## config.mk

```make
export PLATFORM = ihp-sg13g2
export DESIGN_NAME = stack_xfer_unit
export DESIGN_NICKNAME = d
export VERILOG_FILES = /design/src/rtl/stack_pkg.sv /design/src/rtl/lifo_mem.sv /design/src/rtl/stack_xfer_unit.sv
export SDC_FILE = /design/constraint.sdc
export NUM_CORES = 1
export LEC_CHECK = 0
export BUFFER_PORTS_ARGS = -buffer_cell sg13g2_buf_1
export CAP_MARGIN = 0
export CELL_PAD_IN_SITES_DETAIL_PLACEMENT = 0
export CELL_PAD_IN_SITES_GLOBAL_PLACEMENT = 1
export CORE_MARGIN = 25
export CORE_UTILIZATION = 49
export CTS_BUF_LIST = sg13g2_buf_4 sg13g2_buf_8
export DETAILED_ROUTE_END_ITERATION = 6
export MAX_ROUTING_LAYER = Metal4
export PLACE_DENSITY_LB_ADDON = 0.2
export SLEW_MARGIN = 20
export SYNTH_ARGS = -nofsm -noshare
export SYNTH_HDL_FRONTEND = slang
export SYNTH_HIERARCHICAL = 1
export SYNTH_SLANG_ARGS = --single-unit
```

## constraint.sdc

```tcl
create_clock -name clk -period 1.45 [get_ports clk]
set_input_delay 0.0725 -clock clk [delete_from_list [all_inputs] [get_ports clk]]
set_output_delay 0.0725 -clock clk [all_outputs]
set_load 0.02 [all_outputs]
```

## src/rtl/stack_pkg.sv

```systemverilog
// rtl/stack_pkg.sv - shared types and defaults for the operand-stack controller
package stack_pkg;

  localparam int DEF_WIDTH = 16;
  localparam int DEF_DEPTH = 16;

  // Encoding matches the op_code pins directly.
  typedef enum logic [1:0] {
    PUSH_R = 2'b00,
    POP_R  = 2'b01,
    PUSH_I = 2'b10,
    DROP   = 2'b11
  } op_e;

  typedef enum logic [1:0] {
    IDLE = 2'b00,
    SEL  = 2'b01,
    XFER = 2'b10,
    DONE = 2'b11
  } state_e;

  function automatic logic is_push(input op_e op);
    return (op == PUSH_R) || (op == PUSH_I);
  endfunction

endpackage

```

## src/rtl/lifo_mem.sv

```systemverilog
// rtl/lifo_mem.sv - stack storage array, synchronous write, asynchronous read
//
// Ports:
//   clk    - write clock
//   we     - write enable
//   waddr  - write index
//   wdata  - write word
//   raddr  - read index
//   rdata  - read word (combinational from raddr)
//
// The array is not reset; the controller never reads above the top of stack,
// so stale contents are unobservable.
module lifo_mem #(
  parameter int WIDTH = 16,
  parameter int DEPTH = 16
) (
  input  logic                       clk,
  input  logic                       we,
  input  logic [$clog2(DEPTH)-1:0]   waddr,
  input  logic [WIDTH-1:0]           wdata,
  input  logic [$clog2(DEPTH)-1:0]   raddr,
  output logic [WIDTH-1:0]           rdata
);

  logic [WIDTH-1:0] mem_q [DEPTH];

  always_ff @(posedge clk) begin
    if (we) begin
      mem_q[waddr] <= wdata;
    end
  end

  assign rdata = mem_q[raddr];

endmodule

```

## src/rtl/stack_xfer_unit.sv

```systemverilog
// rtl/stack_xfer_unit.sv - operand-stack controller exchanging words with the register bank
//
// Ports:
//   clk, reset            - clock, asynchronous active-low reset
//   op_valid / op_ready   - operation handshake (ready only in IDLE)
//   op_code, op_reg,
//   op_imm                - operation, register index, immediate (captured at accept)
//   done, err             - one-cycle completion pulse, error flag valid with done
//   rId, ldR, rIn         - register select, load strobe, write data to the bank
//   rOut                  - read data from the bank
//   count, full, empty    - stack occupancy
module stack_xfer_unit
  import stack_pkg::*;
#(
  parameter int WIDTH = DEF_WIDTH,
  parameter int DEPTH = DEF_DEPTH
) (
  input  logic                     clk,
  input  logic                     reset,
  input  logic                     op_valid,
  output logic                     op_ready,
  input  logic [1:0]               op_code,
  input  logic [2:0]               op_reg,
  input  logic [WIDTH-1:0]         op_imm,
  output logic                     done,
  output logic                     err,
  output logic [2:0]               rId,
  output logic                     ldR,
  output logic [WIDTH-1:0]         rIn,
  input  logic [WIDTH-1:0]         rOut,
  output logic [$clog2(DEPTH):0]   count,
  output logic                     full,
  output logic                     empty
);

  localparam int AW = $clog2(DEPTH);
  localparam logic [AW:0]   CNT_ONE  = (AW+1)'(1);
  localparam logic [AW:0]   CNT_FULL = (AW+1)'(DEPTH);
  localparam logic [AW-1:0] IDX_ONE  = AW'(1);

  state_e           state_q, state_d;
  op_e              op_q, op_d;
  logic [WIDTH-1:0] imm_q, imm_d;
  logic             err_q, err_d;
  logic [2:0]       rid_q, rid_d;
  logic [WIDTH-1:0] rin_q, rin_d;
  logic [AW:0]      cnt_q, cnt_d;

  logic             mem_we;
  logic [AW-1:0]    mem_waddr;
  logic [AW-1:0]    mem_raddr;
  logic [WIDTH-1:0] mem_wdata;
  logic [WIDTH-1:0] mem_rdata;

  logic             full_w;
  logic             empty_w;
  op_e              op_in;

  assign full_w  = (cnt_q == CNT_FULL);
  assign empty_w = (cnt_q == '0);
  assign op_in   = op_e'(op_code);

  // Top of stack is always count-1; when empty the index wraps but is never used.
  assign mem_waddr = cnt_q[AW-1:0];
  assign mem_raddr = cnt_q[AW-1:0] - IDX_ONE;

  lifo_mem #(
    .WIDTH (WIDTH),
    .DEPTH (DEPTH)
  ) u_mem (
    .clk   (clk),
    .we    (mem_we),
    .waddr (mem_waddr),
    .wdata (mem_wdata),
    .raddr (mem_raddr),
    .rdata (mem_rdata)
  );

  always_ff @(posedge clk or negedge reset) begin
    if (!reset) begin
      state_q <= IDLE;
      op_q    <= PUSH_R;
      imm_q   <= '0;
      err_q   <= 1'b0;
      rid_q   <= '0;
      rin_q   <= '0;
      cnt_q   <= '0;
    end else begin
      state_q <= state_d;
      op_q    <= op_d;
      imm_q   <= imm_d;
      err_q   <= err_d;
      rid_q   <= rid_d;
      rin_q   <= rin_d;
      cnt_q   <= cnt_d;
    end
  end

  always_comb begin
    state_d   = state_q;
    op_d      = op_q;
    imm_d     = imm_q;
    err_d     = err_q;
    rid_d     = rid_q;
    rin_d     = rin_q;
    cnt_d     = cnt_q;
    mem_we    = 1'b0;
    mem_wdata = imm_q;

    unique case (state_q)
      IDLE: begin
        if (op_valid) begin
          op_d  = op_in;
          imm_d = op_imm;
          rid_d = op_reg;
          // Overflow/underflow is rejected here, which is also what keeps
          // count from ever wrapping.
          if ((is_push(op_in) && full_w) || (!is_push(op_in) && empty_w)) begin
            err_d   = 1'b1;
            state_d = DONE;
          end else begin
            err_d   = 1'b0;
            state_d = SEL;
          end
        end
      end

      SEL: begin
        // rId has been stable for a full cycle, and the popped word is
        // captured now so it is on rIn when ldR fires in XFER.
        if (op_q == POP_R) begin
          rin_d = mem_rdata;
        end
        state_d = XFER;
      end

      XFER: begin
        unique case (op_q)
          PUSH_R: begin
            mem_we    = 1'b1;
            mem_wdata = rOut;
            cnt_d     = cnt_q + CNT_ONE;
          end
          PUSH_I: begin
            mem_we    = 1'b1;
            mem_wdata = imm_q;
            cnt_d     = cnt_q + CNT_ONE;
          end
          POP_R,
          DROP: begin
            cnt_d = cnt_q - CNT_ONE;
          end
          default: ;
        endcase
        state_d = DONE;
      end

      DONE: begin
        state_d = IDLE;
      end

      default: state_d = IDLE;
    endcase
  end

  // Decoded from registered state so an asynchronous reset cuts them at once.
  assign op_ready = (state_q == IDLE);
  assign done     = (state_q == DONE);
  assign err      = (state_q == DONE) && err_q;
  assign ldR      = (state_q == XFER) && (op_q == POP_R);

  assign rId   = rid_q;
  assign rIn   = rin_q;
  assign count = cnt_q;
  assign full  = full_w;
  assign empty = empty_w;

endmodule

```

==> metrics.md, run 1 <==
| Metric | Value |
|---|---|
| Buffers & Inverters on Critical Path | `3` |
| Drt first-iter violations | `266` |
| Die height | `about 280 um` |
| CP cell instances | `nor3_2, nand2b_2, buf_2, buf_16, buf_2, mux4_1, a22oi_1, nand2_1, mux2_1` |
| FMAX | `712 MHz` |
| Placer Congestion | `0.604` |
| Post-Route Setup TNS | `0 ns` |
| Std cell rows | `59` |
| 1st-pass router iterations | `4` |
| Most common cell on crit path | `buf_2` |
| Fin. Hold Viols | `0` |
| CP max stage cell | `mux4_1` |
| Cell variety after synth | `30` |
| # IOs | `70` |
| FF+latch count, synth | `301` |
| RSZ-0062 raised after global routing | `true` |
| Max Cap Violations | `0` |
| Syn_area_per_cell | `28.6 um^2` |
| Max Fanout on Critical Path | `8` |
| Cell family with most CP delay | `multiplexers` |
| Post-DR wirelength/cell | `33.2 um` |
| Share of cells above drive strength 1 | `0.142` |
| Fin cells | `1369` |
| Sink Count | `301` |
| First-pass GRT wire length | `68.3 mm` |
| H-tree levels | `3` |
| Pwr Total | `33.8 mW` |
| Syn Inst Count | `891` |
| Leakage | `1490 nW` |
| CP endpoint kind | `register` |
| Reg2Reg Depth | `9` |
| Final Slew Violations | `0` |
| Placed cell area | `0.0284 mm^2` |
| Measured slew at the worst slew-check pin | `0.346 ns` |
| Diodes inserted | `0` |
| Hold Crit Depth | `3` |
| Post-Syn Area | `0.0255 mm^2` |
| Vias in the first global route | `8915` |
| Critical path class | `reg -> reg` |
| DRT Wirelength | `45.5 mm` |
| CP Launch Type | `register` |
| Placed cell count | `between 1000 and 1500` |
| Sequential share of the synthesized area | `0.579` |
| Worst-Skew Late Latency | `0.29 ns` |
| Starting Density | `0.502` |
| Largest net degree at the start of global routing | `9` |
| TritonCTS Buffers | `47` |
| Via density | `5.76` |
| Total global-route track usage | `0.107` |
| Clk root buf | `buf_8` |
| Initial antenna violation count | `0` |
| Port bufs | `69` |
| Area grow syn2layout | `19.3%` |
| Yosys warning total | `4` |
| GRT overflow | `0` |
| Fillcell total | `about 2400` |
| Tapcell Cnt | `0` |
| Detailed Place HPWL | `33.5 mm` |
| Worst-path clk slew | `0.03 ns` |
| Crit share post-route | `0.968` |
| CTS max path bufs | `3` |
| CTS tree | `built` |
| Post-route minimum period | `~1.4 ns` |
| Critical path arrival | `1.58 ns` |
| NumNets Final | `1408` |
| Minimum hold slack | `0.119 ns` |
| Worst slew margin | `0.862` |
| Clock skew | `0.00962 ns` |
| Vias | `approximately 7900` |
| Die ar. | `0.0773 mm^2` |
| Slowest stage delay, CP | `0.22 ns` |
| Final setup fails | `0` |
| Peak VDD IR | `approximately 0.013 V` |
| Drt drc | `0` |
| Pwr dens | `1110 mW/mm^2` |
| Max-fanout violation count | `0` |
| Die X | `278 um` |
| Core box area | `0.0507 mm^2` |
| DRT antenna net count | `0` |
| CP Depth | `9` |
| Worst endpoint required time | `1.62 ns` |
| Status | `finished clean` |
| Final Cell Area | `0.0304 mm^2` |
| Worst min-delay path class | `in -> reg` |
==> metal layers <==
| metal | share of wire | track usage | wire [um] | up-vias |
|---|---|---|---|---|
| Metal5 | 0 | - | 0 | - |
| Metal4 | 0.0093 | 0 | 422 | 0 |
| Metal3 | 0.48 | 0.137 | 21900 | 48 |
| Metal2 | 0.51 | 0.178 | 23200 | 3554 |
| Metal1 | - | - | - | 4281 |
==> power breakdown <==
group          total, mW  switching, mW  internal (mW)
Sequential          17.2           1.21           16.0
Clock               4.59           2.05           2.54
Combinational       12.0           4.86           7.16
Total               33.8           8.12           25.7
==> worst reg2reg max path: cells and delay by family, from the launching register on <==
family	cells	stage delay, ns
buf+inv	3	0.30
compound gates	1	0.11
simple gates	3	0.33
mux	2	0.34
flops	1	0.20
==> sequential cells by signal, indices dropped and copies added (netlist names) <==
name	flops
rIn	16
u_mem/mem_q	256
count	5
imm_q	16
err_q	1
op_q	2
state_q	2
rId	3
==> cell usage in the layout, fill, tap and decap left out, drive strengths merged, types with 5 or more instances in the layout <==
cell           n
a22oi         32
buf          296
dfrbpq       301
dlygate4sd3   22
mux2         310
mux4          64
nand2         21
nand2b         7
nor2          18
nor3           9
tiehi        256
xnor2          5
==> synth_stat cells, drive strengths merged <==
cell type,n,share of area
xnor2,5,0.0028
mux2,310,0.22
nand3,2,0.00071
nand2,21,0.0060
a22oi,32,0.014
tiehi,1,0.00028
dfrbpq,301,0.58
a21oi,4,0.0014
mux4,64,0.096
nor2,18,0.0053
nor4,1,0.00043
and2,3,0.0011
xor2,3,0.0017
nand4,1,0.00043
nor2b,4,0.0014
nor3,9,0.0046
inv,4,0.00085
nand2b,7,0.0027
or4,1,0.00057
o21ai,2,0.00071
nand3b,3,0.0015
buf,95,0.058
==> final timing paths <==
kind / from / end / slack (ns)
min in group asynchronous: reset / count[1]$_DFFE_PN0P_ / 0.13
max in group asynchronous: reset / rIn[13]$_DFFE_PN0P_ / 0.92
max: count[2]$_DFFE_PN0P_ / rIn[5]$_DFFE_PN0P_ / 0.05
max reg2reg: count[2]$_DFFE_PN0P_ / rIn[5]$_DFFE_PN0P_ / 0.05
min: rOut[9] / u_mem/mem_q[5][9]$_DFFE_PP_ / 0.12
min reg2reg: rIn[10]$_DFFE_PN0P_ / rIn[10]$_DFFE_PN0P_ / 0.31
==> through the flow <==
stage               utilization  setup WS [ns]
global route              0.599        -0.0658
global placement          0.560        -0.0393
CTS                       0.594        0.00119
finish                    0.599         0.0457
floorplan                     -         0.0192
detailed placement        0.560        -0.0497
==> layout make-up <==
cell class | instances | area, um^2 | share of cell area
clock buffer | 50 | 1180 | 0.0388
inverter | 4 | 23.6 | 0.000776
multi-input combinational | 490 | 9300 | 0.306
sequential | 301 | 14800 | 0.485
tie | 256 | 1860 | 0.0611
timing repair buffer | 268 | 3290 | 0.108
==> timing repair <==
| item | in CTS | in global routing |
|---|---|---|
| resized for setup | 17 | 30 |
| pin swaps | 7 | 18 |
| endpoints found under the hold margin | 23 | 0 |
| setup buffers | 7 | 8 |
| setup endpoints to repair | 73 | 115 |
| hold buffers | 22 | 0 |
==> kinds of logic after synthesis <==
logic type	after synthesis	share of synthesized area
XOR/XNOR	8	0.00456
multiplexers	374	0.317
AND/OR/NAND/NOR	70	0.0247
AO/OA/AOI/OAI	38	0.0158
buffers and inverters	99	0.0586
other	1	0.000285
flip-flops	301	0.579
(Power assumes the default switching activity.)
==> run 2: changes to the inputs <==
- CORE_UTILIZATION: 49 -> 50
- clock period: 1.45 -> 1.6 ns (I/O delays scaled with it)
==> metrics.md, run 2 (synthesis results as in run 1) <==
| Metric | Value |
|---|---|
| Register-to-Register Setup Slack | `0.10 ns` |
| DRT Wirelength | `43.7 mm` |
| # IOs | `70` |
| Hold Crit Depth | `3` |
| Measured slew at the worst slew-check pin | `between 0.3 and 0.4 ns` |
| CTS tree | `built` |
| Status | `finished clean` |
| H-tree levels | `3` |
| Diodes inserted | `0` |
| Largest net degree at the start of global routing | `9` |
| Peak VDD IR | `~0.013 V` |
| Worst endpoint required time | `1.77 ns` |
| CP Launch Type | `register` |
| Drt first-iter violations | `291` |
| Std cell rows | `59` |
| Worst-path clk slew | `0.03 ns` |
| NumNets Final | `1382` |
| Port bufs | `69` |
| DRT antenna net count | `0` |
| Detailed Place HPWL | `32.2 mm` |
| Worst slew margin | `0.868` |
| Fin. Hold Viols | `0` |
| Die height | `between 200 and 300 um` |
| Minimum hold slack | `0.123 ns` |
| Min-Delay Startpoint | `rOut[8]` |
| Post-DR wirelength/cell | `32.6 um` |
| FMAX | `668 MHz` |
| Area grow syn2layout | `16.9%` |
| Commonest cells after routing, fill and taps aside | `dfrbpq_1 (301), mux2_1 (297), tiehi (256)` |
| Max Cap Violations | `0` |
| Leakage | `around 1500 nW` |
| Die ar. | `0.0760 mm^2` |
| Reg2Reg Depth | `8` |
| Setup crit start | `count[2]$_DFFE_PN0P_` |
| Max Fanout on Critical Path | `8` |
| Largest register FFs | `256` |
| GRT overflow | `0` |
| DP Worst Slack | `0.00960 ns` |
| Critical path class | `reg -> reg` |
| Reg-to-reg endpoint | `rIn[3]$_DFFE_PN0P_` |
| Pwr dens | `992 mW/mm^2` |
| RSZ-0062 raised after global routing | `true` |
| Final setup margin | `0.104 ns` |
| Largest Register | `u_mem/mem_q` |
| Fin cells | `1343` |
| Vias | `7789` |
| Worst-Skew Late Latency | `0.29 ns` |
| Most common cell on crit path | `buf_8` |
| Starting Density | `0.508` |
| Placed cell count | `1260` |
| Tapcell Cnt | `0` |
| Most common cell after layout, fill and taps aside | `dfrbpq_1` |
| First-pass GRT wire length | `67.1 mm` |
| Hold EP | `u_mem/mem_q[13][8]$_DFFE_PP_` |
| Critical path arrival | `1.67 ns` |
| Final setup fails | `0` |
| Worst min-delay path class | `in -> reg` |
| Slowest stage delay, CP | `between 0.2 and 0.25 ns` |
| Core box area | `0.0502 mm^2` |
| Crit share post-route | `0.935` |
| Clock skew | `0.00719 ns` |
| Cell family with most CP delay | `simple AND/OR/NAND/NOR gates` |
| Vias in the first global route | `a little over 9000` |
| Initial antenna violation count | `0` |
| CP max stage cell | `mux4_1` |
| Pwr Total | `just under 30 mW` |
| CP cell instances | `nor3_2, nand2b_2, buf_8, buf_8, mux4_1, a22oi_1, nand2_1, mux2_1` |
| Via density | `5.80` |
| Post-route minimum period | `~1.5 ns` |
| CTS max path bufs | `3` |
| CP endpoint kind | `register` |
| Reg-to-Reg Start | `count[2]$_DFFE_PN0P_` |
| Placer Congestion | `0.639` |
| Clk root buf | `buf_8` |
| Die X | `approximately 280 um` |
| Sink Count | `approximately 300` |
| Share of cells above drive strength 1 | `0.109` |
| TritonCTS Buffers | `47` |
| Final Slew Violations | `0` |
| Drt drc | `0` |
| Max-fanout violation count | `0` |
| Total global-route track usage | `0.105` |
| 1st-pass router iterations | `4` |
| Buffers & Inverters on Critical Path | `2` |
## run 2: repair_timing
action	CTS	global route
resized for setup	0	11
endpoints found under the setup margin	1	183
hold buffers	22	0
hold endpoints to repair	23	0
setup buffers	2	9
pin swaps	0	4
cloned	0	0
## run 2: worst max path at each step
| stage | endpoint | depth (start not counted) |
|---|---|---|
| floorplan | rIn[10]$_DFFE_PN0P_ | 9 |
| global placement | rIn[3]$_DFFE_PN0P_ | 8 |
| detailed placement | rIn[3]$_DFFE_PN0P_ | 8 |
| CTS | rIn[3]$_DFFE_PN0P_ | 8 |
| global route | u_mem/mem_q[14][13]$_DFFE_PP_ | 9 |
| finish | rIn[3]$_DFFE_PN0P_ | 8 |
## run 2: routing by layer
metal   up-vias  GRT usage  part of all wire  wire (um)
Metal4        0          0            0.0052        226
Metal5        -          -                 0          0
Metal2     3523      0.172              0.51      22200
Metal1     4222          -                 -          -
Metal3       44      0.135              0.49      21300
## run 2: area by class of cell
class / count / area (um^2)
clock buffer: 50 / 1180
fill: 2427 / 20400
timing repair buffer: 242 / 2730
multi-input combinational: 490 / 9260
sequential: 301 / 14700
tie: 256 / 1860
inverter: 4 / 21.8
## run 2: worst reg2reg max path, stage delays in order (launching register included)
cell      delay [ns]
dfrbpq_1        0.21
nor3_2          0.14
nand2b_2        0.16
buf_8           0.12
buf_8           0.11
mux4_1          0.23
a22oi_1         0.20
nand2_1         0.09
mux2_1          0.12
## run 2: per-stage QoR
step | instance area [um^2] | utilization | setup TNS, ns
after global routing | 29800 | 0.593 | -0.0385
after floorplan | 27300 | - | 0
after global placement | 28100 | 0.560 | 0
after detailed placement | 28100 | 0.560 | 0
after CTS | 29600 | 0.590 | 0
final | 29800 | 0.593 | 0
## run 2: power breakdown
group	switching, mW	internal [mW]
clock	1.86	2.30
combinational	4.15	5.65
sequential	1.07	14.5
==> run 3: changes to the inputs <==
- CELL_PAD_IN_SITES_DETAIL_PLACEMENT: 0 -> unset
- CELL_PAD_IN_SITES_GLOBAL_PLACEMENT: 1 -> unset
==> metrics.md, run 3 (synthesis results as in run 1) <==
| Metric | Value |
|---|---|
| Hold EP | `u_mem/mem_q[5][12]$_DFFE_PP_` |
| Worst slew margin | `0.856` |
| P_sw | `7.17 mW` |
| Worst-Skew Late Latency | `slightly below 0.3 ns` |
| Area grow syn2layout | `15.9%` |
| Drt first-iter violations | `367` |
| Reg2Reg Depth | `6` |
| Initial antenna violation count | `0` |
| Placer Congestion | `0.598` |
| Most common cell after layout, fill and taps aside | `dfrbpq_1` |
| Pwr dens | `approximately 1000 mW/mm^2` |
| Drt drc | `0` |
| Crit share post-route | `0.942` |
| Max-fanout violation count | `0` |
| Register-to-Register Setup Slack | `0.09 ns` |
| GR Layer Usage Metal3 | `0.133` |
| Vias in the first global route | `8946` |
| Critical path class | `reg -> reg` |
| Net Sw Frac | `0.242` |
| Starting Density | `0.508` |
| Worst-path clk slew | `0.03 ns` |
| Post-DR wirelength/cell | `33.5 um` |
| Die ar. | `0.0760 mm^2` |
| Post-route minimum period | `1.51 ns` |
| Die X | `276 um` |
| Leakage | `1490 nW` |
| Critical path arrival | `1.67 ns` |
| Diodes inserted | `0` |
| GRT overflow | `0` |
| Core box area | `0.0502 mm^2` |
| Detailed Place HPWL | `33.3 mm` |
| Worst min-delay path class | `in -> reg` |
| TritonCTS Buffers | `47` |
| 1st-pass router iterations | `4` |
| Fillcell total | `2419` |
| H-tree levels | `3` |
| Die height | `276 um` |
| Clock skew | `0.0110 ns` |
| Largest net degree at the start of global routing | `9` |
| Metal4 Wirelength | `469 um` |
| Status | `finished clean` |
| Fin. Hold Viols | `0` |
| Vias | `between 7000 and 8000` |
| Measured slew at the worst slew-check pin | `about 0.36 ns` |
| Tapcell Cnt | `0` |
| Comb power frac | `0.335` |
| Largest Register | `u_mem/mem_q` |
| Clk root buf | `buf_8` |
| Metal2 Routed Length | `23.1 mm` |
| FMAX | `664 MHz` |
| CP Launch Type | `register` |
| Hold Crit Depth | `3` |
| CP endpoint kind | `register` |
| Via density | `~5.9` |
| Placed cell area | `about 0.028 mm^2` |
| Gr busiest metal | `Metal2` |
| Clock share of power | `0.140` |
| # IOs | `70` |
| Pwr Total | `just under 30 mW` |
| Pint | `22.5 mW` |
| CP cell instances | `nand2b_1, nor2_2, nand3b_1, nor2_1, buf_1, mux2_1` |
| Peak VDD IR | `0.0307 V` |
| Total global-route track usage | `0.106` |
| Min-Delay Startpoint | `rOut[12]` |
| Std cell rows | `59` |
| Commonest cells after routing, fill and taps aside | `dfrbpq_1 (301), mux2_1 (296), tiehi (256)` |
| CTS tree | `built` |
| Slowest stage delay, CP | `0.26 ns` |
| Max Cap Violations | `0` |
| Reg power frac | `0.525` |
| CTS max path bufs | `3` |
| Worst endpoint required time | `1.77 ns` |
| Reg-to-reg endpoint | `u_mem/mem_q[10][10]$_DFFE_PP_` |
| Share of cells above drive strength 1 | `0.112` |
| Port bufs | `69` |
| Final setup fails | `0` |
| CP max stage cell | `nand3b_1` |
| GR Util Metal4 | `0.000673` |
| DP Worst Slack | `-0.0241 ns` |
| DRT Wirelength | `44.8 mm` |
| NumNets Final | `1377` |
| Reg-to-Reg Start | `state_q[0]$_DFFE_PN0P_` |
| Final Slew Violations | `0` |
| Final Cell Area | `0.0295 mm^2` |
| Sink Count | `between 300 and 400` |
| Largest register FFs | `256` |
| Max Fanout on Critical Path | `6` |
| GR Util Metal2 | `0.178` |
| First-pass GRT wire length | `67.6 mm` |
| DRT antenna net count | `0` |
| Final setup margin | `0.0930 ns` |
| Metal3 WL | `21.2 mm` |
-- run 3: cell count changes in the layout (fill, tap and decap cells not counted), moves of 2 or more --
cell and change:
buf_16 -4, buf_8 -5, nor3_1 -2, buf_4 -5, buf_2 +9, nor3_2 +2
nor2b_2 +2, nor2b_1 -2
-- run 3: power by group through the flow --
stage	registers, mW	logic, mW	clock network, mW
final	15.6	9.94	4.16
after detailed placement	15.7	9.80	0
after CTS	15.6	9.89	4.20
after global placement	15.6	9.76	0
after global routing	15.8	10.7	4.47
after floorplan	15.5	7.26	0
-- run 3: cell type report --
cell class                      instances  area (um^2)  share of cell area
Clock buffer                           50         1180              0.0399
Inverter                                4         21.8            0.000737
Multi-Input combinational cell        490         9290               0.315
Sequential cell                       301        14700               0.499
Tie cell                              256         1860              0.0629
Timing Repair Buffer                  237         2440              0.0826
-- run 3: stage by stage --
step                instances  hold WS, ns  setup TNS [ns]   util
global placement         1262        0.270       -0.000987  0.556
finish                   1338        0.109               0  0.588
floorplan                1146        0.177               0      -
CTS                      1334       0.0862               0  0.586
global route             1338        0.104          -0.378  0.588
detailed placement       1262        0.273         -0.0241  0.556
-- run 3: how the worst max path moves through the flow --
stage	depth (start not counted)	start	slack, ns	end
floorplan	9	count[1]$_DFFE_PN0P_	0.06	rIn[10]$_DFFE_PN0P_
global placement	7	count[1]$_DFFE_PN0P_	-0.001	rIn[13]$_DFFE_PN0P_
detailed placement	7	count[1]$_DFFE_PN0P_	-0.02	rIn[13]$_DFFE_PN0P_
CTS	6	state_q[0]$_DFFE_PN0P_	0.03	u_mem/mem_q[8][6]$_DFFE_PP_
global route	6	state_q[0]$_DFFE_PN0P_	-0.04	u_mem/mem_q[10][10]$_DFFE_PP_
finish	6	state_q[0]$_DFFE_PN0P_	0.09	u_mem/mem_q[10][10]$_DFFE_PP_
-- run 3: what timing repair did --
| item | in CTS | in global routing |
|---|---|---|
| gates resized for setup | 1 | 15 |
| setup endpoints to repair | 2 | 157 |
| hold buffers | 22 | 0 |
| endpoints found under the hold margin | 23 | 0 |
| setup buffers | 0 | 4 |
| cloned | 0 | 0 |
| pin swaps | 0 | 3 |
-- run 3: worst max-delay path: cells and delay by family, from the launching register on --
| family | cells | cell delay [ns] |
|---|---|---|
| buffers and inverters | 1 | 0.25 |
| flip-flops | 1 | 0.20 |
| multiplexers | 1 | 0.22 |
| AND/OR/NAND/NOR | 4 | 0.72 |
-- run 3: layer usage --
metal | up-vias | part of all wire
Metal1 | 4215 | -
Metal5 | - | 0
Metal2 | 3620 | 0.52
Metal4 | 0 | 0.010
Metal3 | 55 | 0.47
